The PDK used here is IHP SG13G2 with a modified .lib file: the timing, capacitance and power values were changed, while the .lef, .gds and wire RC files are unchanged. All results below are for the modified .lib, and differ from what the original PDK gives.

--- src/rtl/enc_parity_frame_ctrl_if.sv ---
// Bundle of the requester, codeword and status signals around enc_parity_frame_ctrl.
// The slave modport is the controller's view; the master modport is the client/channel view.
interface enc_parity_frame_ctrl_if #(
   parameter int unsigned NIBBLES = 4
);
   localparam int unsigned W = 4 * NIBBLES;

   logic         a_valid;
   logic         a_ready;
   logic [W-1:0] a_data;
   logic         b_valid;
   logic         b_ready;
   logic [W-1:0] b_data;
   logic         cw_valid;
   logic         cw_ready;
   logic [7:0]   cw_data;
   logic         cw_src;
   logic         cw_last;
   logic         busy;
   logic [7:0]   frames_done;

   modport slave (
      input  a_valid, a_data, b_valid, b_data, cw_ready,
      output a_ready, b_ready, cw_valid, cw_data, cw_src, cw_last, busy, frames_done
   );

   modport master (
      output a_valid, a_data, b_valid, b_data, cw_ready,
      input  a_ready, b_ready, cw_valid, cw_data, cw_src, cw_last, busy, frames_done
   );
endinterface

--- src/rtl/enc_parity_frame_ctrl.sv ---
// Round-robin arbiter feeding one 4-bit Hamming parity encoder from two word
// requesters; emits one 8-bit codeword {parity, nibble} per beat, LSB nibble first.
module enc_parity_frame_ctrl #(
   parameter int unsigned NIBBLES = 4
) (
   input  logic                  clk,
   input  logic                  rst_n,
   enc_parity_frame_ctrl_if.slave bus
);
   localparam int unsigned W        = 4 * NIBBLES;
   localparam logic [2:0]  LAST_IDX = 3'(NIBBLES - 1);

   typedef enum logic [0:0] {
      IDLE = 1'b0,
      SEND = 1'b1
   } state_e;

   // Hamming parity: p0=d3^d2^d1, p1=d2^d1^d0, p2=d3^d1^d0, p3=d3^d2^d0.
   function automatic logic [7:0] enc(input logic [3:0] d);
      logic [3:0] p;
      p[0] = d[3] ^ d[2] ^ d[1];
      p[1] = d[2] ^ d[1] ^ d[0];
      p[2] = d[3] ^ d[1] ^ d[0];
      p[3] = d[3] ^ d[2] ^ d[0];
      return {p, d};
   endfunction

   state_e       state_q, state_d;
   logic         ptr_q, ptr_d;
   logic [W-1:0] shift_q, shift_d;
   logic [2:0]   cnt_q, cnt_d;
   logic         cw_valid_q, cw_valid_d;
   logic [7:0]   cw_data_q, cw_data_d;
   logic         cw_src_q, cw_src_d;
   logic         cw_last_q, cw_last_d;
   logic         busy_q, busy_d;
   logic [7:0]   frames_q, frames_d;

   logic         grant_b;
   logic         any_valid;
   logic [W-1:0] word;

   // Grant selection and the combinational ready strobes (held low during reset).
   always_comb begin
      any_valid   = bus.a_valid | bus.b_valid;
      grant_b     = bus.b_valid & (~bus.a_valid | ptr_q);
      word        = grant_b ? bus.b_data : bus.a_data;
      bus.a_ready = rst_n & (state_q == IDLE) & bus.a_valid & ~grant_b;
      bus.b_ready = rst_n & (state_q == IDLE) & grant_b;
   end

   // Next-state and next-output computation for the frame sequencer.
   always_comb begin
      state_d    = state_q;
      ptr_d      = ptr_q;
      shift_d    = shift_q;
      cnt_d      = cnt_q;
      cw_valid_d = cw_valid_q;
      cw_data_d  = cw_data_q;
      cw_src_d   = cw_src_q;
      cw_last_d  = cw_last_q;
      frames_d   = frames_q;
      unique case (state_q)
         IDLE: begin
            if (any_valid) begin
               shift_d    = word >> 4;
               cw_data_d  = enc(word[3:0]);
               cw_src_d   = grant_b;
               cw_last_d  = (NIBBLES == 1);
               cnt_d      = '0;
               cw_valid_d = 1'b1;
               ptr_d      = ~grant_b;
               state_d    = SEND;
            end
         end
         SEND: begin
            if (cw_ready_hs()) begin
               if (cnt_q != LAST_IDX) begin
                  cw_data_d = enc(shift_q[3:0]);
                  shift_d   = shift_q >> 4;
                  cnt_d     = cnt_q + 3'd1;
                  cw_last_d = ((cnt_q + 3'd1) == LAST_IDX);
               end else begin
                  cw_valid_d = 1'b0;
                  cw_last_d  = 1'b0;
                  frames_d   = frames_q + 8'd1;
                  state_d    = IDLE;
               end
            end
         end
         default: state_d = IDLE;
      endcase
      busy_d = (state_d == SEND);
   end

   function automatic logic cw_ready_hs();
      return cw_valid_q & bus.cw_ready;
   endfunction

   // State and registered outputs; reset discards any frame in flight.
   always_ff @(posedge clk or negedge rst_n) begin
      if (!rst_n) begin
         state_q    <= IDLE;
         ptr_q      <= 1'b0;
         shift_q    <= '0;
         cnt_q      <= '0;
         cw_valid_q <= 1'b0;
         cw_data_q  <= '0;
         cw_src_q   <= 1'b0;
         cw_last_q  <= 1'b0;
         busy_q     <= 1'b0;
         frames_q   <= '0;
      end else begin
         state_q    <= state_d;
         ptr_q      <= ptr_d;
         shift_q    <= shift_d;
         cnt_q      <= cnt_d;
         cw_valid_q <= cw_valid_d;
         cw_data_q  <= cw_data_d;
         cw_src_q   <= cw_src_d;
         cw_last_q  <= cw_last_d;
         busy_q     <= busy_d;
         frames_q   <= frames_d;
      end
   end

   assign bus.cw_valid    = cw_valid_q;
   assign bus.cw_data     = cw_data_q;
   assign bus.cw_src      = cw_src_q;
   assign bus.cw_last     = cw_last_q;
   assign bus.busy        = busy_q;
   assign bus.frames_done = frames_q;

endmodule

--- src/flat_wrapper.sv ---
// flat-port wrapper written by rule: the top's interface ports become plain ports
module enc_parity_frame_ctrl_flat 
#(
   parameter int unsigned NIBBLES = 4
)
  (clk, rst_n, bus_a_valid, bus_a_data, bus_b_valid, bus_b_data, bus_cw_ready, bus_a_ready, bus_b_ready, bus_cw_valid, bus_cw_data, bus_cw_src, bus_cw_last, bus_busy, bus_frames_done);
  enc_parity_frame_ctrl_if #(.NIBBLES(NIBBLES)) bus_i ();
  input  logic clk;
  input  logic rst_n;
  input wire logic [$bits(bus_i.a_valid)-1:0] bus_a_valid;
  input wire logic [$bits(bus_i.a_data)-1:0] bus_a_data;
  input wire logic [$bits(bus_i.b_valid)-1:0] bus_b_valid;
  input wire logic [$bits(bus_i.b_data)-1:0] bus_b_data;
  input wire logic [$bits(bus_i.cw_ready)-1:0] bus_cw_ready;
  output wire logic [$bits(bus_i.a_ready)-1:0] bus_a_ready;
  output wire logic [$bits(bus_i.b_ready)-1:0] bus_b_ready;
  output wire logic [$bits(bus_i.cw_valid)-1:0] bus_cw_valid;
  output wire logic [$bits(bus_i.cw_data)-1:0] bus_cw_data;
  output wire logic [$bits(bus_i.cw_src)-1:0] bus_cw_src;
  output wire logic [$bits(bus_i.cw_last)-1:0] bus_cw_last;
  output wire logic [$bits(bus_i.busy)-1:0] bus_busy;
  output wire logic [$bits(bus_i.frames_done)-1:0] bus_frames_done;
  assign bus_i.a_valid = bus_a_valid;
  assign bus_i.a_data = bus_a_data;
  assign bus_i.b_valid = bus_b_valid;
  assign bus_i.b_data = bus_b_data;
  assign bus_i.cw_ready = bus_cw_ready;
  assign bus_a_ready = bus_i.a_ready;
  assign bus_b_ready = bus_i.b_ready;
  assign bus_cw_valid = bus_i.cw_valid;
  assign bus_cw_data = bus_i.cw_data;
  assign bus_cw_src = bus_i.cw_src;
  assign bus_cw_last = bus_i.cw_last;
  assign bus_busy = bus_i.busy;
  assign bus_frames_done = bus_i.frames_done;
  enc_parity_frame_ctrl #(.NIBBLES(NIBBLES)) u_core (.clk(clk), .rst_n(rst_n), .bus(bus_i));
endmodule
--- config.mk ---
export PLATFORM = ihp-sg13g2
export DESIGN_NAME = enc_parity_frame_ctrl_flat
export DESIGN_NICKNAME = d
export VERILOG_FILES = /design/src/rtl/enc_parity_frame_ctrl_if.sv /design/src/rtl/enc_parity_frame_ctrl.sv /design/src/flat_wrapper.sv
export SDC_FILE = /design/constraint.sdc
export NUM_CORES = 1
export LEC_CHECK = 0
export BUFFER_PORTS_ARGS = -buffer_cell sg13g2_buf_1
export CELL_PAD_IN_SITES_DETAIL_PLACEMENT = 2
export CELL_PAD_IN_SITES_GLOBAL_PLACEMENT = 2
export CORE_ASPECT_RATIO = 0.6
export CORE_UTILIZATION = 37
export CTS_CLUSTER_SIZE = 6
export DETAILED_ROUTE_END_ITERATION = 10
export GPL_ROUTABILITY_DRIVEN = 0
export HOLD_SLACK_MARGIN = 0.08
export LIB_FILES = /design/modified/sg13g2_stdcell_typ_1p20V_25C.lib
export PLACE_DENSITY = 0.93
export SLEW_MARGIN = 20
export SYNTH_ARGS = -nofsm -noshare
export SYNTH_HDL_FRONTEND = slang
export SYNTH_SLANG_ARGS = --single-unit
--- constraint.sdc ---
create_clock -name clk -period 3.6 [get_ports clk]
set_input_delay 0.72 -clock clk [delete_from_list [all_inputs] [get_ports clk]]
set_output_delay 0.72 -clock clk [all_outputs]
set_load 0.005 [all_outputs]
--- ihp-sg13g2_excerpts/config.mk ---
# Some lines of ihp-sg13g2/config.mk
# A value set with ?= is a default, which the design's own settings replace.
export DONT_USE_CELLS += \
sg13g2_lgcp_1 \
sg13g2_sighold \
sg13g2_slgcp_1 \
sg13g2_dfrbp_2
export MIN_ROUTING_LAYER    ?= Metal2
export MAX_ROUTING_LAYER    ?= Metal5
--- ihp-sg13g2_excerpts/tech.lef ---
# Some lines of ihp-sg13g2/lef/sg13g2_tech.lef
LAYER Metal2
  TYPE ROUTING ;
  DIRECTION VERTICAL ;
  PITCH 0.48 ;
  WIDTH 0.20 ;
END Metal2
LAYER Metal3
  TYPE ROUTING ;
  DIRECTION HORIZONTAL ;
  PITCH 0.42 ;
  WIDTH 0.20 ;
END Metal3
LAYER Metal4
  TYPE ROUTING ;
  DIRECTION VERTICAL ;
  PITCH 0.48 ;
  WIDTH 0.20 ;
END Metal4
LAYER Metal5
  TYPE ROUTING ;
  DIRECTION HORIZONTAL ;
  PITCH 0.42 ;
  WIDTH 0.20 ;
END Metal5
# Some lines of ihp-sg13g2/lef/sg13g2_stdcell.lef
SITE CoreSite
  CLASS CORE ;
  SIZE 0.48 BY 3.78 ;
END CoreSite
--- ihp-sg13g2_excerpts/setRC.tcl ---
# Some lines of ihp-sg13g2/setRC.tcl
# Resistance in kohm and capacitance in pF, per um of wire. Final timing uses extracted values instead.
set_layer_rc -layer Metal2 -resistance 2.53519E-03 -capacitance 1.69121E-04
set_layer_rc -layer Metal3 -resistance 1.54329E-03 -capacitance 1.82832E-04
set_layer_rc -layer Metal4 -resistance 6.31424E-04 -capacitance 1.66454E-04
set_layer_rc -layer Metal5 -resistance 6.84051E-04 -capacitance 8.57431E-05
set_wire_rc -signal -resistance 2.07259E-03 -capacitance 1.73072E-04
set_wire_rc -clock -resistance 2.48603E-03 -capacitance 1.44812E-04
--- ihp-sg13g2_excerpts/modified/cells.lib ---
/* Modified .lib (not the original IHP SG13G2 values) */
/* Excerpt of the modified library that the flow read. Cells: for some kinds of gate, the type with
   the most instances after synthesis of the first run. It also covers part of the worst setup path
   after synthesis of the first run. Delay tables are given for some arcs of that path, cut to the
   rows and columns near its slews and loads. Where several tables fit an arc's edges, the slowest
   sets its delay; tables that set no delay on this path are left out. The other tables are samples,
   cut to their first index points. Everything else is left out. */
/* /design/modified/sg13g2_stdcell_typ_1p20V_25C.lib (modified) */
library (sg13g2_stdcell_typ_1p20V_25C) {
  delay_model : table_lookup;
  capacitive_load_unit (1,pf);
  leakage_power_unit : "1pW";
  time_unit : "1ns";
  voltage_unit : "1V";
  nom_voltage : 1.2;
  power_lut_template (POWER_7x7ds1) {
    variable_1 : input_transition_time;
    variable_2 : total_output_net_capacitance;
  }
  lu_table_template (TIMING_DELAY_7x7ds1) {
    variable_1 : input_net_transition;
    variable_2 : total_output_net_capacitance;
  }
  power_lut_template (passive_POWER_7x1ds1) {
    variable_1 : input_transition_time;
  }
  cell (sg13g2_a21oi_1) {
    area : 9.072;
    cell_leakage_power : 91.5816;
    pin (Y) {
      direction : "output";
      function : "!((A1*A2)+B1)";
      max_capacitance : 0.3;
      timing () {
        related_pin : "A1";
        timing_sense : negative_unate;
        timing_type : combinational;
        cell_rise (TIMING_DELAY_7x7ds1) {
          index_1 ("0.0186, 0.0966");
          index_2 ("0.001, 0.0234, 0.039");
          values ( \
            "0.0774018, 0.29486, 0.443414", \
            "0.119869, 0.348417, 0.497671" \
          );
        }
      }
    }
    pin (A1) {
      direction : "input";
      capacitance : 0.00241114;
    }
    pin (A2) {
      direction : "input";
      capacitance : 0.00243959;
    }
    pin (B1) {
      direction : "input";
      capacitance : 0.00230263;
    }
  }
  cell (sg13g2_and3_1) {
    area : 12.7008;
    cell_leakage_power : 111.463;
    pin (X) {
      direction : "output";
      function : "(A*B*C)";
      max_capacitance : 0.3;
      timing () {
        related_pin : "A";
        timing_sense : positive_unate;
        timing_type : combinational;
        cell_rise (TIMING_DELAY_7x7ds1) {
          index_1 ("0.0186, 0.0966, 0.174");
          index_2 ("0.001, 0.0234");
          values ( \
            "0.12676, 0.233366", \
            "0.171597, 0.278923", \
            "0.204237, 0.313728" \
          );
        }
      }
    }
    pin (A) {
      direction : "input";
      capacitance : 0.00304286;
    }
    pin (B) {
      direction : "input";
      capacitance : 0.00301729;
    }
    pin (C) {
      direction : "input";
      capacitance : 0.00302698;
    }
  }
  cell (sg13g2_buf_1) {
    area : 7.2576;
    cell_leakage_power : 142.309;
    pin (X) {
      direction : "output";
      function : "A";
      max_capacitance : 0.3;
      timing () {
        related_pin : "A";
        timing_sense : positive_unate;
        timing_type : combinational;
        cell_rise (TIMING_DELAY_7x7ds1) {
          index_1 ("0.0186, 0.0966, 0.174");
          index_2 ("0.001, 0.0234, 0.039");
          values ( \
            "0.054671, 0.126847, 0.17478", \
            "0.0912717, 0.164151, 0.212163", \
            "0.114167, 0.187857, 0.235777" \
          );
        }
      }
    }
    pin (A) {
      direction : "input";
      capacitance : 0.0026029;
    }
  }
  cell (sg13g2_dfrbpq_1) {
    area : 48.9888;
    cell_leakage_power : 474.78;
    pin (Q) {
      direction : "output";
      function : "IQ";
      max_capacitance : 0.3;
      timing () {
        related_pin : "CLK";
        timing_sense : non_unate;
        timing_type : rising_edge;
        cell_rise (TIMING_DELAY_7x7ds1) {
          index_1 ("0.0186, 0.0966");
          index_2 ("0.001, 0.0234, 0.039");
          values ( \
            "0.307935, 0.436465, 0.521798", \
            "0.38195, 0.511613, 0.597174" \
          );
        }
      }
    }
    pin (CLK) {
      direction : "input";
      capacitance : 0.00324053;
      internal_power () {
        rise_power (passive_POWER_7x1ds1) {
          index_1 ("0.0186, 0.0966, 0.174");
          values ( \
            "0.0106049, 0.0102341, 0.0102594" \
          );
        }
      }
    }
    pin (D) {
      direction : "input";
      capacitance : 0.00166096;
    }
    pin (RESET_B) {
      direction : "input";
      capacitance : 0.00595139;
    }
    ff (IQ,IQN) {
      clear : "RESET_B'";
      clocked_on : "CLK";
      next_state : "D";
    }
  }
  cell (sg13g2_inv_1) {
    area : 5.4432;
    cell_leakage_power : 74.9738;
    pin (Y) {
      direction : "output";
      function : "!(A)";
      max_capacitance : 0.3;
      timing () {
        related_pin : "A";
        timing_sense : negative_unate;
        timing_type : combinational;
        cell_rise (TIMING_DELAY_7x7ds1) {
          index_1 ("0.0186, 0.0966, 0.174");
          index_2 ("0.001, 0.0234, 0.039");
          values ( \
            "0.0296132, 0.122252, 0.184517", \
            "0.0573601, 0.183426, 0.248172", \
            "0.0712214, 0.231883, 0.304181" \
          );
        }
      }
    }
    pin (A) {
      direction : "input";
      capacitance : 0.00263805;
    }
  }
  cell (sg13g2_mux2_1) {
    area : 18.144;
    cell_leakage_power : 288.217;
    pin (X) {
      direction : "output";
      function : "(!S*A0)+(S*A1)";
      max_capacitance : 0.3;
      timing () {
        related_pin : "A0";
        timing_sense : positive_unate;
        timing_type : combinational;
        cell_rise (TIMING_DELAY_7x7ds1) {
          index_1 ("0.0186, 0.0966, 0.174");
          index_2 ("0.001, 0.0234, 0.039");
          values ( \
            "0.108867, 0.206182, 0.267351", \
            "0.157805, 0.255578, 0.31688", \
            "0.191107, 0.290111, 0.35161" \
          );
        }
      }
    }
    pin (A0) {
      direction : "input";
      capacitance : 0.00233566;
    }
    pin (A1) {
      direction : "input";
      capacitance : 0.00242307;
    }
    pin (S) {
      direction : "input";
      capacitance : 0.00424226;
    }
  }
  cell (sg13g2_nand2b_1) {
    area : 9.072;
    cell_leakage_power : 151.769;
    pin (Y) {
      direction : "output";
      function : "!(!A_N*B)";
      max_capacitance : 0.3;
    }
    pin (A_N) {
      direction : "input";
      capacitance : 0.00237671;
    }
    pin (B) {
      direction : "input";
      capacitance : 0.00320689;
    }
  }
  cell (sg13g2_nand3_1) {
    area : 9.072;
    pin (Y) {
      direction : "output";
      function : "!(A*B*C)";
      max_capacitance : 0.3;
      timing () {
        related_pin : "C";
        timing_sense : negative_unate;
        timing_type : combinational;
        cell_fall (TIMING_DELAY_7x7ds1) {
          index_1 ("0.0186, 0.0966");
          index_2 ("0.001, 0.0234, 0.039");
          values ( \
            "0.0702959, 0.236791, 0.351095", \
            "0.101958, 0.275228, 0.390145" \
          );
        }
      }
    }
    pin (A) {
      direction : "input";
      capacitance : 0.00305256;
    }
    pin (B) {
      direction : "input";
      capacitance : 0.00319006;
    }
    pin (C) {
      direction : "input";
      capacitance : 0.00315792;
    }
  }
  cell (sg13g2_nand4_1) {
    area : 10.8864;
    pin (Y) {
      direction : "output";
      function : "!(A*B*C*D)";
      max_capacitance : 0.3;
      timing () {
        related_pin : "B";
        timing_sense : negative_unate;
        timing_type : combinational;
        cell_fall (TIMING_DELAY_7x7ds1) {
          index_1 ("0.3294, 0.6408");
          index_2 ("0.001, 0.0234");
          values ( \
            "0.174867, 0.451198", \
            "0.220971, 0.563944" \
          );
        }
      }
    }
    pin (A) {
      direction : "input";
      capacitance : 0.00304329;
    }
    pin (B) {
      direction : "input";
      capacitance : 0.00319096;
    }
    pin (C) {
      direction : "input";
      capacitance : 0.00321081;
    }
    pin (D) {
      direction : "input";
      capacitance : 0.0031793;
    }
  }
  cell (sg13g2_nor2_1) {
    area : 7.2576;
    cell_leakage_power : 86.2404;
    pin (Y) {
      direction : "output";
      function : "!(A+B)";
      max_capacitance : 0.3;
    }
    pin (A) {
      direction : "input";
      capacitance : 0.00349678;
    }
    pin (B) {
      direction : "input";
      capacitance : 0.00335692;
    }
  }
  cell (sg13g2_nor4_2) {
    area : 21.7728;
    pin (Y) {
      direction : "output";
      function : "!(A+B+C+D)";
      max_capacitance : 0.6;
      timing () {
        related_pin : "D";
        timing_sense : negative_unate;
        timing_type : combinational;
        cell_rise (TIMING_DELAY_7x7ds1) {
          index_1 ("0.0186, 0.0966, 0.174");
          index_2 ("0.001, 0.0468");
          values ( \
            "0.114569, 0.625442", \
            "0.159228, 0.672577", \
            "0.192114, 0.722818" \
          );
        }
      }
    }
    pin (A) {
      direction : "input";
      capacitance : 0.00662271;
    }
    pin (B) {
      direction : "input";
      capacitance : 0.00657473;
    }
    pin (C) {
      direction : "input";
      capacitance : 0.00652287;
    }
    pin (D) {
      direction : "input";
      capacitance : 0.00636407;
    }
  }
  cell (sg13g2_o21ai_1) {
    area : 9.072;
    cell_leakage_power : 145.636;
    pin (Y) {
      direction : "output";
      function : "!((A1+A2)*B1)";
      max_capacitance : 0.3;
      timing () {
        related_pin : "A1";
        timing_sense : negative_unate;
        timing_type : combinational;
        cell_rise (TIMING_DELAY_7x7ds1) {
          index_1 ("0.0186, 0.0966");
          index_2 ("0.001, 0.0234");
          values ( \
            "0.114967, 0.384638", \
            "0.163999, 0.440375" \
          );
        }
      }
      internal_power () {
        related_pin : "B1";
        rise_power (POWER_7x7ds1) {
          index_1 ("0.0186, 0.0966, 0.174");
          index_2 ("0.001, 0.0234");
          values ( \
            "0.00262373, 0.00341938", \
            "0.00238613, 0.00305371", \
            "0.00261584, 0.0028296" \
          );
        }
      }
    }
    pin (A1) {
      direction : "input";
      capacitance : 0.00269724;
    }
    pin (A2) {
      direction : "input";
      capacitance : 0.00267248;
    }
    pin (B1) {
      direction : "input";
      capacitance : 0.0025677;
    }
  }
  cell (sg13g2_or2_1) {
    area : 9.072;
    cell_leakage_power : 137.874;
    pin (X) {
      direction : "output";
      function : "(A+B)";
      max_capacitance : 0.3;
      timing () {
        related_pin : "A";
        timing_sense : positive_unate;
        timing_type : combinational;
        cell_rise (TIMING_DELAY_7x7ds1) {
          index_1 ("0.0186, 0.0966, 0.174");
          index_2 ("0.001, 0.0234");
          values ( \
            "0.105969, 0.230001", \
            "0.175837, 0.300853", \
            "0.220894, 0.347544" \
          );
        }
      }
    }
    pin (A) {
      direction : "input";
      capacitance : 0.00214781;
    }
    pin (B) {
      direction : "input";
      capacitance : 0.00199849;
    }
  }
  cell (sg13g2_xnor2_1) {
    area : 14.5152;
    cell_leakage_power : 149.971;
    pin (Y) {
      direction : "output";
      function : "!(A^B)";
      max_capacitance : 0.3;
      timing () {
        related_pin : "B";
        timing_sense : positive_unate;
        timing_type : combinational;
        when : "A";
        cell_fall (TIMING_DELAY_7x7ds1) {
          index_1 ("0.0966, 0.174, 0.3294");
          index_2 ("0.001, 0.0234");
          values ( \
            "0.19752, 0.37548", \
            "0.237021, 0.417179", \
            "0.293654, 0.478827" \
          );
        }
      }
      internal_power () {
        related_pin : "B";
        rise_power (POWER_7x7ds1) {
          index_1 ("0.0186, 0.0966");
          index_2 ("0.001, 0.0234, 0.039");
          values ( \
            "0.00978423, 0.00974357, 0.00952159", \
            "0.00936949, 0.0095634, 0.00951628" \
          );
        }
      }
    }
    pin (A) {
      direction : "input";
      capacitance : 0.0062964;
    }
    pin (B) {
      direction : "input";
      capacitance : 0.00569891;
    }
  }
}
The following results are with the modified .lib, not the original.
==> Yosys cells after proc, flatten, opt, wreduce, memory -nomap -nowiden <==
Index checks and enable logic that the tools add are counted.
{ "totals": {"register_bits": 40, "latch_bits": 0, "mem_bits_rw": 0, "romBits": 0, "output_inout_bits": 22, "wordCells": 73, "n_memories": 0} }
{ "op_classes": {"n_addsub": 2, "mul": 0, "div": 0, "n_lt_le_gt_ge": 0, "n_eq_ne": 6, "shift": 0, "mux": 25, "bitwise_logic": 26, "n_reduce_logical": 5} }
{ "op_table": {"columns": ["cell", "n"], "rows": [
  ["two-way mux 16 bit", 4],
  ["one-hot mux 16 bit (2 select lines)", 1],
  ["two-way mux 8 bit", 3],
  ["one-hot mux 8 bit (2 select lines)", 1],
  ["bitwise XOR 1 bit", 14],
  ["two-way mux 1 bit", 9],
  ["two-way mux 3 bit", 3],
  ["AND reduction 3 bit", 3],
  ["adder 8 x 1 -> 8 bit, second input constant", 1],
  ["AND 1 bit", 6],
  ["!= test 2 bit, second input constant", 3],
  ["one-hot mux 1 bit (2 select lines)", 3],
  ["one-hot mux 3 bit (2 select lines)", 1],
  ["NOT 1 bit", 4],
  ["AND reduction 2 bit", 2],
  ["adder 3 x 1 -> 3 bit, second input constant", 1],
  ["== test 3 x 2 -> 1 bit, second input constant", 1],
  ["!= test 3 x 2 -> 1 bit, second input constant", 1],
  ["!= test 2 x 1 -> 1 bit, second input constant", 1],
  ["OR 1 bit", 2]
]} }

==> Logic depth before layout (Yosys ltp) <==
Gate-level depths: netlist of the first run.
{ "logic_depth": {"ltp_word": 8, "mapped_depth": 7, "mapped_depth_nobuf": 4} }

==> Worst setup path before layout of the first run <==
No wires, ideal clock.
{ "synth_path": {"path_type": "input port to flip-flop", "start": "in bus_cw_ready", "end": "reg u_core.frames_q[7] (netlist: u_core.bus.frames_done[7])", "setup_ps": 274, "arrival_ps": 1770, "path_slack_ps": 1556, "cell_stages": 4, "n_path_buf": 0, "cell_sequence": "nand3_1 -> nor4_2 -> nand4_1 -> xnor2_1"} }
{ "synth_via": {"elab_chain_len": 2} }
{ "synth_lines": {"columns": ["element", "line", "source"], "rows": [
  ["start: declaration", "flat_wrapper.sv:14", "input wire logic [$bits(bus_i.cw_ready)-1:0] bus_cw_ready;"],
  ["AND 1 bit", "enc_parity_frame_ctrl.sv:97", "return cw_valid_q & bus.cw_ready;"],
  ["AND reduction 3 bit (no source line)", null, null],
  ["end signal: assignment", "enc_parity_frame_ctrl.sv:123", "frames_q <= frames_d;"],
  ["end: declaration", "enc_parity_frame_ctrl.sv:37", "logic [7:0] frames_q, frames_d;"]
]} }
Every way passes these cells.
A chain may end at the register's enable or synchronous reset.

==> Worst setup path after layout of the first run <==
{ "layout_path": {"start": "in bus_b_valid", "end": "out bus_b_ready"} }
{ "layout_via": {"elab_chain_len": 2} }
{ "layout_lines": {"columns": ["element", "line", "source"], "rows": [
  ["start: declaration", "flat_wrapper.sv:12", "input wire logic [$bits(bus_i.b_valid)-1:0] bus_b_valid;"],
  ["AND 1 bit", "enc_parity_frame_ctrl.sv:46", "grant_b = bus.b_valid & (~bus.a_valid | ptr_q);"],
  ["AND 1 bit", "enc_parity_frame_ctrl.sv:49", "bus.b_ready = rst_n & (state_q == IDLE) & grant_b;"],
  ["end: declaration", "flat_wrapper.sv:16", "output wire logic [$bits(bus_i.b_ready)-1:0] bus_b_ready;"]
]} }
Every way passes these cells.

==> Use of the excerpt's cells after synthesis of the first run <==
{ "synth_cells_by_type": {"columns": ["cell_type", "n", "area_um2"], "rows": [
  ["dfrbpq_1", 36, 1763.6],
  ["o21ai_1", 32, 290.3],
  ["xnor2_1", 25, 362.9],
  ["nand2b_1", 25, 226.8],
  ["and3_1", 17, 215.9],
  ["nand3_1", 14, 127.0],
  ["inv_1", 13, 70.8],
  ["buf_1", 12, 87.1],
  ["a21oi_1", 11, 99.8],
  ["nor2_1", 4, 29.0],
  ["nand4_1", 2, 21.8],
  ["nor4_2", 1, 21.8],
  ["mux2_1", 1, 18.1],
  ["or2_1", 1, 9.1],
  ["types not in the excerpt (11)", 49, 446.0],
  ["total", 243, 3789.9]
]} }

==> Slew, load and delay along the worst setup path after synthesis of the first run <==
No wires, ideal clock.
{ "synth_launch": {"path_type": "input port to flip-flop", "port_arrival_ns": 0.7200} }
{ "synth_path_arcs": {"columns": ["cell_type", "pins", "edges", "input_transition_ns", "fanout", "output_load_pF", "cell_delay_ns"], "rows": [
  ["nand3_1", "C->Y", "rise->fall", 0.0000, 2, 0.0094, 0.1248],
  ["nor4_2", "D->Y", "fall->rise", 0.1370, 6, 0.0222, 0.4176],
  ["nand4_1", "B->Y", "rise->fall", 0.4648, 1, 0.0057, 0.2586],
  ["xnor2_1", "B->Y", "fall->fall", 0.1912, 1, 0.0017, 0.2487]
]} }
{ "synth_path_end": {"arrival_ns": 1.7698, "required_time_ns": 3.3262, "path_slack_ns": 1.5564} }

The following results are with the modified .lib, not the original.
==> summary.md, run 1 <==
| Metric | Value |
|---|---|
| Status | completed |
| Crit path kind | primary input to output port |
| TNS Setup | 0 ns |
| Critical R2R Launch | u_core.cnt_q[1]$_DFFE_PN0P_ |
| Area leader, netlist | dfrbpq_1 |
| Yosys cell types | 25 |
| Simple logic cell fraction of the synthesized area | 24.4% |
| Sw frac | 28.3% |
| Pint | 1.16 mW |
| First-pass GRT wire length | 15000 um |
| Critical Path Most Common Cell | buf_1 |
| CTS root buf | buf_4 |
| WP data required | 2.88 ns |
| Most frequent cells in the layout | 82 x buf_1, 36 x dfrbpq_1, 32 x o21ai_1, 25 x nand2b_1, 25 x xnor2_1 |
| Main combinational cell family by area after synthesis | simple AND/OR/NAND/NOR gates |
| Die area | 18800 um^2 |
| Multi-input logic area | 1850 um^2 |
| CP max stage cell | nor3_1 |
| Antenna violations before repair | 0 |
| CTS tree | done |
| Clock power share | 16.3% |
| RSZ-0062 raised after global routing | no |
| Total grt overflow | 0 |
| Reg2Reg Setup Slack | 1.24 ns |
| WHS | 0.563 ns |
| VDD IR max | 3640 uV |
| Top FF cell, synth | dfrbpq_1 |
| Reg power frac | 49.1% |
| Critical path arrival | 1.78 ns |
| Worst slew pin tran | 0.629 ns |
| # diodes | 0 |
| Area share of the largest cell type after synthesis | 46.5% |
| Logic pwr share | 34.6% |
| XOR/XNOR Fraction of Synth Area | 9.96% |
| Crit path launch type | primary input |
| Pre-antenna DRT Iters | 4 |
| Hold path startpoint | u_core.bus.cw_data[1]$_DFFE_PN0P_ |
| Latest clock arrival within the worst-skew pair | 0.26 ns |
| Post-synthesis sequential area ratio | 46.5% |
| Syn Std Cell Area | 3790 um^2 |
| Post-place setup slack | 0.928 ns |
| Switching pwr | 0.458 mW |
| Rows | 20 |
| Reg area | 1760 um^2 |
| Die X | 166 um |
| Crit-path max cell delay | 0.32 ns |
| Clock-pin slew on the worst setup and hold paths | 0.05 ns |
| Mux cell area share after synthesis | 0.479% |
| Final count of hold timing violations | 0 |
| Post-route ant nets | 0 |
| Final Cycle Share | 69.5% |
| Min-Delay Path Class | flip-flop to flip-flop |
| # IOs | 59 |
| Cts repair resizes | 0 |
| Slew headroom | 74.9% |
| Compound-Gate Fraction of Synth Area | 13.8% |
| H-tree depth | 3 |
| Vias in the first global route | 2220 |
| Worst Hold End | u_core.bus.cw_data[1]$_DFFE_PN0P_ |
| Vias | 1945 |
| Seq cells post-synth | 36 |
| Post-DP HPWL | 7730 um |
| Endpoints failing setup | 0 |
| Longest Clk Path Bufs | 2 |
| Final Util | 45.2% |
| Initial Util | 38.5% |
| Worst reg2reg endpoint | u_core.bus.frames_done[5]$_DFFE_PN0P_ |
| Static leakage | 265 nW |
| Avg Inst Size Synth | 15.6 um^2 |
| Ranking of synthesized cells by area | dfrbpq_1 47%, xnor2_1 9.6%, o21ai_1 7.7% |
| Routed WL | 9370 um |
| Reg2Reg Depth | 4 |
| Placed Instance Area | 4270 um^2 |
| Worst hold stages | 2 |
| Clock sink total | 36 |
| Aggregate global-route resource usage | 7.17% |
| Most common cell after layout, fill and taps aside | buf_1 |
| Max-fanout violation count | 0 |
| Post-CTS setup buffers | 0 |
| Taps Inserted | 0 |
| Crit path cell chain | buf_1, buf_1, nand2_1, nor3_1, buf_1 |
| Share of layout cells above drive strength 1 | 4.32% |
| Final worst setup slack | 1.10 ns |
| Peak Freq | 400 MHz |
| Fillers | 682 |
| Nets@finish | 359 |
| Num CTS Buffers | 9 |
| Via/cell ratio | 6.00 |
| Gate Count Post-Synth | 243 |
| Port-buffer cells | 58 |
| Core area | 9830 um^2 |
| Hold_buf cts | 0 |
| Max_cap viols | 0 |
| Final max-slew violation count | 0 |
| CP Capture Type | output port |
| Final Critical Period | 2.50 ns |
| Syn Nets | 280 |
| Worst Path Max Fanout | 8 |
| Die Ht | 113 um |
| # DRC | 0 |
| Warnings from Yosys | 1 |
| Final setup skew | 0.00651 ns |
| Pin count of the biggest net entering global routing | 9 |
| Iteration-0 DRC count of the detailed router | 112 |
| Pwr per Cell Area | 364 nW/um^2 |
| Routed WL per cell | 28.9 um |
| Post-route cell area | 4440 um^2 |
| Area Growth Syn to Fin | 17.2% |
-- state kept, by name, summed over array words and instances, names as in the netlist, 3 cells and up --
name and cells:
u_core.cnt_q 3, u_core.bus.cw_data 8, u_core.shift_q 12, u_core.bus.frames_done 8
-- worst max-delay path: cells and delay by family --
| kind | cells | cell delay, ns |
|---|---|---|
| buffers and inverters | 3 | 0.44 |
| AND/OR/NAND/NOR | 2 | 0.63 |
-- logic make-up (layout without fill, tap and decap cells) --
family	after synthesis	after routing
DFF	36	36
muxes	1	1
buffers and inverters	27	108
xor gates and xnor gates	26	26
AOI/OAI and AO/OA	55	55
and+or+nand+nor	98	98
-- routing by layer --
metal,GRT usage (%),vias to the layer above,routed length [um]
Metal1,-,1015,-
Metal2,18.2,910,4820
Metal3,11.4,20,4380
Metal4,0.128,0,165
Metal5,0,-,0
-- synth_stat cells (all sizes together) (2+ instances only) --
cell	n
a22oi	10
nor2	4
nor3	3
nor2b	2
buf	14
nand2	24
nand3	14
o21ai	32
nand2b	25
a21oi	11
and2	3
dfrbpq	36
a21o	2
nand4	2
xnor2	25
inv	13
and3	17
-- metrics by stage --
step	std cells	total power, mW
after floorplan	243	1.17
after global placement	311	1.33
after detailed placement	311	1.37
after CTS	324	1.64
after global routing	324	1.73
final	324	1.62
-- power by group through the flow --
| stage | logic [mW] | registers [mW] | clock network [mW] |
|---|---|---|---|
| after global placement | 0.537 | 0.798 | 0 |
| after CTS | 0.569 | 0.797 | 0.269 |
| final | 0.560 | 0.794 | 0.264 |
| after global routing | 0.632 | 0.813 | 0.286 |
| after detailed placement | 0.566 | 0.804 | 0 |
| after floorplan | 0.387 | 0.785 | 0 |
-- area by class of cell --
class / count / area share [%]
inverter: 13 / 1.59
clock buffer: 13 / 3.76
multi-input combinational: 180 / 41.5
timing repair buffer: 82 / 13.4
sequential: 36 / 39.7
-- worst max-delay path by stage --
stage / start / end / slack, ns / cells after the start
after floorplan: bus_cw_ready / u_core.bus.frames_done[7]$_DFFE_PN0P_ / 1.56 / 4
after global placement: bus_b_valid / u_core.bus.cw_data[5]$_DFFE_PN0P_ / 1.07 / 6
after detailed placement: bus_b_valid / u_core.bus.cw_data[5]$_DFFE_PN0P_ / 0.93 / 6
after CTS: bus_b_valid / bus_b_ready / 1.10 / 5
after global routing: u_core.cnt_q[1]$_DFFE_PN0P_ / u_core.bus.frames_done[5]$_DFFE_PN0P_ / 0.97 / 4
final: bus_b_valid / bus_b_ready / 1.10 / 5
No activity file was read; power rests on OpenSTA's default activity.
==> inputs of run 2 (changes only) <==
ABC_AREA = 1   (was default)
CORE_UTILIZATION = 33   (was 37)
PLACE_DENSITY = 0.88   (was 0.93)
clock period = 2.4 ns   (was 3.6 ns; I/O delays follow)
The following results are with the modified .lib, not the original.
==> summary.md, run 2 <==
| Metric | Value |
|---|---|
| Top FF cell, synth | dfrbpq_1 |
| Post-route total power | 2.51 mW (+55%) |
| Top Layer Used | Metal4 |
| Final setup skew | 0.00412 ns (-0.00240 ns) |
| Metal3 wire length | 3940 um (-10%) |
| Longest Clk Path Bufs | 2 (unchanged) |
| Wire length on Metal2 | 4920 um (+2.1%) |
| Worst Setup SP | u_core.ptr_q$_DFFE_PN0P_ |
| Peak Freq | 467 MHz |
| Final worst setup slack | 0.258 ns (-0.841 ns) |
| Cts repair resizes | 0 (unchanged) |
| Antenna violations before repair | 0 (unchanged) |
| Final Critical Period | 2.14 ns |
| Crit path kind | flip-flop to output port |
| TNS Setup | 0 ns (unchanged) |
| H-tree depth | 3 (unchanged) |
| Worst reg2reg endpoint | u_core.shift_q[8]$_DFFE_PN0P_ |
| Pin count of the biggest net entering global routing | 9 (unchanged) |
| Initial Util | 34.6% (-4.0 points) |
| Slew headroom | 86.6% (+12 points) |
| Vias in the first global route | 2187 (-1.5%) |
| Crit path to | bus_b_ready |
| Warnings from Yosys | 1 (unchanged) |
| Ranking of synthesized cells by area | dfrbpq_1 47%, nand2_1 13%, o21ai_1 7.7% |
| Routed WL per cell | 24.7 um (-14%) |
| Post-route ant nets | 0 (unchanged) |
| Max FFs per register | 12 (unchanged) |
| Routed WL | 8910 um (-5.0%) |
| Aggregate global-route resource usage | 6.12% (-1.0 points) |
| Port-buffer cells | 58 (unchanged) |
| Max-fanout violation count | 0 (unchanged) |
| Biggest register | u_core.shift_q |
| Seq cells post-synth | 36 (unchanged) |
| Syn Nets | 313 (+12%) |
| Max_cap viols | 0 (unchanged) |
| Nets@finish | 395 (+10%) |
| Endpoints failing setup | 0 (unchanged) |
| Clock-pin slew on the worst setup and hold paths | 0.05 ns (about the same) |
| Avg Inst Size Synth | 13.6 um^2 (-13%) |
| Taps Inserted | 0 (unchanged) |
| Reg2Reg Depth | 8 (+4) |
| Count leader, synth | nand2_1 |
| Latest clock arrival within the worst-skew pair | 0.26 ns (about the same) |
| Critical path arrival | 1.66 ns (-0.12 ns) |
| # IOs | 59 (unchanged) |
| Synth top cells by count | 68 x nand2_1, 50 x inv_1, 36 x dfrbpq_1 |
| Min-Delay Path Class | flip-flop to flip-flop |
| Worst slew pin tran | 0.335 ns (-0.294 ns) |
| Critical R2R Launch | u_core.ptr_q$_DFFE_PN0P_ |
| Pre-antenna DRT Iters | 4 (unchanged) |
| CTS tree | done |
| Post-place setup slack | 0.164 ns (-0.764 ns) |
| CTS root buf | buf_4 |
| Post-DP HPWL | 7420 um (-4.1%) |
| Via/cell ratio | 5.53 (-7.8%) |
| Total grt overflow | 0 (unchanged) |
| RSZ-0062 raised after global routing | no |
| Hold_buf cts | 0 (unchanged) |
| Share of layout cells above drive strength 1 | 5.83% (+1.5 points) |
| Gate Count Post-Synth | 276 (+14%) |
| CP Capture Type | output port |
| Status | completed |
| # DRC | 0 (unchanged) |
| Most frequent cells in the layout | 78 x buf_1, 68 x nand2_1, 50 x inv_1, 36 x dfrbpq_1, 32 x o21ai_1 |
| Num CTS Buffers | 9 (unchanged) |
| Static leakage | 313 nW (+18%) |
| Area leader, netlist | dfrbpq_1 |
| Die X | 173 um (+4.4%) |
| Rows | 21 (+5.0%) |
| Final count of hold timing violations | 0 (unchanged) |
| Metal4 WL | 43 um (-74%) |
| Reg2Reg Setup Slack | 0.30 ns (-0.94 ns) |
| Post-CTS setup buffers | 0 (unchanged) |
| Vias | 1992 (+2.4%) |
| Iteration-0 DRC count of the detailed router | 69 (-38%) |
| Pwr per Cell Area | 565 nW/um^2 (+55%) |
| WP data required | 1.92 ns (-0.96 ns) |
| WHS | 0.561 ns (-0.00162 ns) |
| Most common cell after layout, fill and taps aside | buf_1 |
| Final Cycle Share | 89.3% |
| First-pass GRT wire length | 14000 um (-7.0%) |
| Clock sink total | 36 (unchanged) |
| Die Ht | 118 um (+3.8%) |
| Area Growth Syn to Fin | 17.7% |
| Area share of the largest cell type after synthesis | 46.8% (+0.29 points) |
| Die area | 20400 um^2 (+8.4%) |
| Post-synthesis sequential area ratio | 46.8% (+0.29 points) |
| Yosys cell types | 23 (-8.0%) |
| VDD IR max | 8500 uV (+130%) |
| Final max-slew violation count | 0 (unchanged) |
| Syn Std Cell Area | 3770 um^2 (-0.62%) |
| Worst Path Max Fanout | 8 (unchanged) |
| # diodes | 0 (unchanged) |
| Core area | 10900 um^2 (+11%) |
| Crit path launch type | flip-flop |
==> run 2: metal layers <==
metal | global-route usage [%] | up-vias
Metal3 | 9.65 | 12
Metal2 | 15.6 | 920
Metal1 | - | 1060
Metal4 | 0 | 0
Metal5 | 0 | -
==> run 2: critical path, stage by stage, from the launching register on <==
cell	delay, ns
dfrbpq_1	0.35
inv_1	0.10
nand2_1	0.17
nand2_2	0.20
inv_1	0.11
nand2_1	0.15
nor2b_1	0.19
buf_1	0.13
==> run 2: per-stage QoR <==
stage	cells	cell area [um^2]	util (%)
CTS	360	4430	40.7
floorplan	276	3770	-
detailed placement	347	4270	39.2
global placement	347	4270	39.2
finish	360	4430	40.7
global route	360	4430	40.7
==> run 2: worst min-delay path by stage <==
stage / end / from / slack (ns) / cells after the start
2_1_floorplan: u_core.shift_q[10]$_DFFE_PN0P_ / u_core.shift_q[10]$_DFFE_PN0P_ / 0.52 / 2
3_3_place_gp: u_core.shift_q[10]$_DFFE_PN0P_ / u_core.shift_q[10]$_DFFE_PN0P_ / 0.55 / 2
3_5_place_dp: u_core.bus.cw_data[7]$_DFFE_PN0P_ / u_core.bus.cw_data[7]$_DFFE_PN0P_ / 0.54 / 2
4_1_cts: u_core.bus.cw_data[4]$_DFFE_PN0P_ / u_core.bus.cw_data[4]$_DFFE_PN0P_ / 0.57 / 2
5_1_grt: u_core.bus.cw_data[4]$_DFFE_PN0P_ / u_core.bus.cw_data[4]$_DFFE_PN0P_ / 0.60 / 2
6_report: u_core.bus.cw_data[4]$_DFFE_PN0P_ / u_core.bus.cw_data[4]$_DFFE_PN0P_ / 0.56 / 2
==> run 2: power by group <==
part	internal [mW]	switching (mW)	total, mW
combinational	0.415	0.484	0.898
clock	0.229	0.154	0.383
sequential	1.12	0.103	1.22
==> run 2: cell type report <==
type | count | area, um^2
Multi-Input combinational cell | 181 | 1650
Fill cell | 795 | 6460
Timing Repair Buffer | 80 | 584
Clock buffer | 13 | 167
Inverter | 50 | 272
Sequential cell | 36 | 1760
==> run 2: cells by family after synthesis <==
logic type	Yosys count	share of synthesized area [%]
XOR/XNOR	10	3.85
flip-flops	36	46.8
AO/OA/AOI/OAI	52	12.6
buffers and inverters	59	9.44
multiplexers	3	1.45
AND/OR/NAND/NOR	116	25.8
==> inputs of run 3 (changes only) <==
CORE_UTILIZATION = 29   (was 33)
PLACE_DENSITY = 0.82   (was 0.88)
clock period = 1.9 ns   (was 2.4 ns; I/O delays follow)
The following results are with the modified .lib, not the original.
==> summary.md, run 3 (synthesis gave the netlist of run 2 again) <==
| Metric | Value |
|---|---|
| Status | completed |
| Vias in the first global route | 2195 (+0.37%) |
| Antenna violations before repair | 0 (unchanged) |
| Metal4 WL | 70 um (+63%) |
| Pwr per Cell Area | 761 nW/um^2 (+35%) |
| Aggregate global-route resource usage | 5.64% (-0.48 points) |
| Worst Setup SP | u_core.state_q$_DFF_PN0_ |
| Longest Clk Path Bufs | 2 (unchanged) |
| Metal3 wire length | 4270 um (+8.5%) |
| Crit path cell chain | nand3_1, buf_2, nand2b_1, nand2_1, buf_2, o21ai_1, a21oi_1, a21oi_1 |
| Final count of hold timing violations | 0 (unchanged) |
| Total grt overflow | 0 (unchanged) |
| Post-DP HPWL | 7510 um (+1.2%) |
| Critical path arrival | 1.75 ns (+0.09 ns) |
| Crit path launch type | flip-flop |
| Area Growth Syn to Fin | 25.2% |
| Post-route ant nets | 0 (unchanged) |
| Clock sink total | 36 (unchanged) |
| Iteration-0 DRC count of the detailed router | 109 (+58%) |
| Worst Path Max Fanout | 8 (unchanged) |
| Port-buffer cells | 58 (unchanged) |
| Min-Delay Path Class | flip-flop to flip-flop |
| # DRC | 0 (unchanged) |
| Max FFs per register | 12 (unchanged) |
| VDD IR max | 9080 uV (+6.9%) |
| Final Util | 38.7% (-2.0 points) |
| Max-fanout violation count | 0 (unchanged) |
| Slew headroom | 86.3% (-0.34 points) |
| Wire length on Metal2 | 5420 um (+10%) |
| CP Capture Type | flip-flop |
| Die Ht | 123 um (+4.7%) |
| Final std cells w/o fill | 375 (+4.2%) |
| Crit-path max cell delay | 0.45 ns (+0.10 ns) |
| Final max-slew violation count | 0 (unchanged) |
| Placed Cells | 353 (+1.7%) |
| Final setup skew | 0.00483 ns (+0.000716 ns) |
| Die area | 22500 um^2 (+10%) |
| # diodes | 0 (unchanged) |
| Routed WL per cell | 26.0 um (+5.3%) |
| Biggest register | u_core.shift_q |
| Final worst setup slack | 0.0584 ns (-0.199 ns) |
| Hold_buf cts | 0 (unchanged) |
| Share of layout cells above drive strength 1 | 12.3% (+6.4 points) |
| Worst reg2reg endpoint | u_core.shift_q[2]$_DFFE_PN0P_ |
| Worst slew pin tran | 0.344 ns (+0.00851 ns) |
| Via/cell ratio | 5.48 (-1.0%) |
| Rows | 22 (+4.8%) |
| Initial Util | 30.9% (-3.6 points) |
| Most frequent cells in the layout | 82 x buf_1, 64 x nand2_1, 45 x inv_1, 33 x dfrbpq_1, 32 x o21ai_1 |
| Reg2Reg Depth | 8 (unchanged) |
| Nets@finish | 410 (+3.8%) |
| Endpoints failing setup | 0 (unchanged) |
| Core area | 12200 um^2 (+12%) |
| # IOs | 59 (unchanged) |
| Max_cap viols | 0 (unchanged) |
| H-tree depth | 3 (unchanged) |
| Num CTS Buffers | 9 (unchanged) |
| Latest clock arrival within the worst-skew pair | 0.20 ns (-0.06 ns) |
| CP max stage cell | dfrbpq_1 |
| First-pass GRT wire length | 14600 um (+4.7%) |
| Fillers | 869 (+9.3%) |
| Vias | 2054 (+3.1%) |
| Post-place setup slack | -0.00736 ns (-0.171 ns) |
| Pre-antenna DRT Iters | 4 (unchanged) |
| Crit path kind | flip-flop to flip-flop |
| Critical R2R Launch | u_core.state_q$_DFF_PN0_ |
| Final Critical Period | 1.84 ns |
| Most common cell after layout, fill and taps aside | buf_1 |
| Final Cycle Share | 96.9% |
| Crit path to | u_core.shift_q[2]$_DFFE_PN0P_ |
| Die X | 182 um (+5.3%) |
| CTS root buf | buf_8 |
| WP data required | 1.80 ns (-0.12 ns) |
| Clock-pin slew on the worst setup and hold paths | 0.04 ns (about the same) |
| Reg2Reg Setup Slack | 0.06 ns (-0.24 ns) |
| Routed WL | 9770 um (+9.7%) |
| Static leakage | 368 nW (+18%) |
| Pin count of the biggest net entering global routing | 9 (unchanged) |
| Taps Inserted | 0 (unchanged) |
| CTS tree | done |
| Peak Freq | 543 MHz |
| RSZ-0062 raised after global routing | yes |
==> run 3: timing repair <==
action | 4_1_cts | 5_1_grt
setup endpoints to repair | 3 | 26
pin swaps | 0 | 7
cloned | 0 | 0
resized for setup | 5 | 17
setup buffers | 0 | 9
==> run 3: worst max-delay path: cells and delay by family, from the launching register on <==
family | cells | cell delay [ns]
buffers and inverters | 2 | 0.29
AOI/OAI and AO/OA | 3 | 0.40
and+or+nand+nor | 3 | 0.40
DFF | 1 | 0.45
==> run 3: power by group <==
group	switching [mW]	internal, mW
clock	0.239	0.526
combinational	0.679	0.594
sequential	0.124	1.42
==> run 3: cell type report <==
type / count / area (um^2) / share of cell area, %
Inverter: 50 / 285 / 6.04
Multi-Input combinational cell: 181 / 1670 / 35.4
Clock buffer: 13 / 249 / 5.27
Sequential cell: 36 / 1770 / 37.5
Timing Repair Buffer: 95 / 742 / 15.7
==> run 3: how the worst min path moves through the flow <==
| stage | start | endpoint | slack [ns] | cells past startpoint |
|---|---|---|---|---|
| detailed placement | u_core.bus.cw_data[7]$_DFFE_PN0P_ | u_core.bus.cw_data[7]$_DFFE_PN0P_ | 0.53 | 2 |
| global route | u_core.bus.cw_data[7]$_DFFE_PN0P_ | u_core.bus.cw_data[7]$_DFFE_PN0P_ | 0.58 | 2 |
| floorplan | u_core.shift_q[10]$_DFFE_PN0P_ | u_core.shift_q[10]$_DFFE_PN0P_ | 0.52 | 2 |
| global placement | u_core.bus.cw_data[4]$_DFFE_PN0P_ | u_core.bus.cw_data[4]$_DFFE_PN0P_ | 0.53 | 2 |
| CTS | u_core.bus.cw_data[7]$_DFFE_PN0P_ | u_core.bus.cw_data[7]$_DFFE_PN0P_ | 0.55 | 2 |
| finish | u_core.bus.cw_data[7]$_DFFE_PN0P_ | u_core.bus.cw_data[7]$_DFFE_PN0P_ | 0.54 | 2 |
==> run 3: layer usage <==
layer	share of wire (%)	global-route usage, %	vias to the layer above
Metal1	-	-	1094
Metal2	56	13.7	946
Metal3	44	9.37	14
Metal4	0.72	0	0
Metal5	0	0	-
==> run 3: per-stage QoR <==
stage	hold WS [ns]	TNS [ns]	area, um^2	power (mW)
2_1_floorplan	0.521	0	3770	2.28
3_3_place_gp	0.532	0	4330	2.67
3_5_place_dp	0.529	-0.00736	4330	2.73
4_1_cts	0.551	0	4600	3.52
5_1_grt	0.578	-0.684	4720	3.83
6_report	0.545	0	4720	3.59
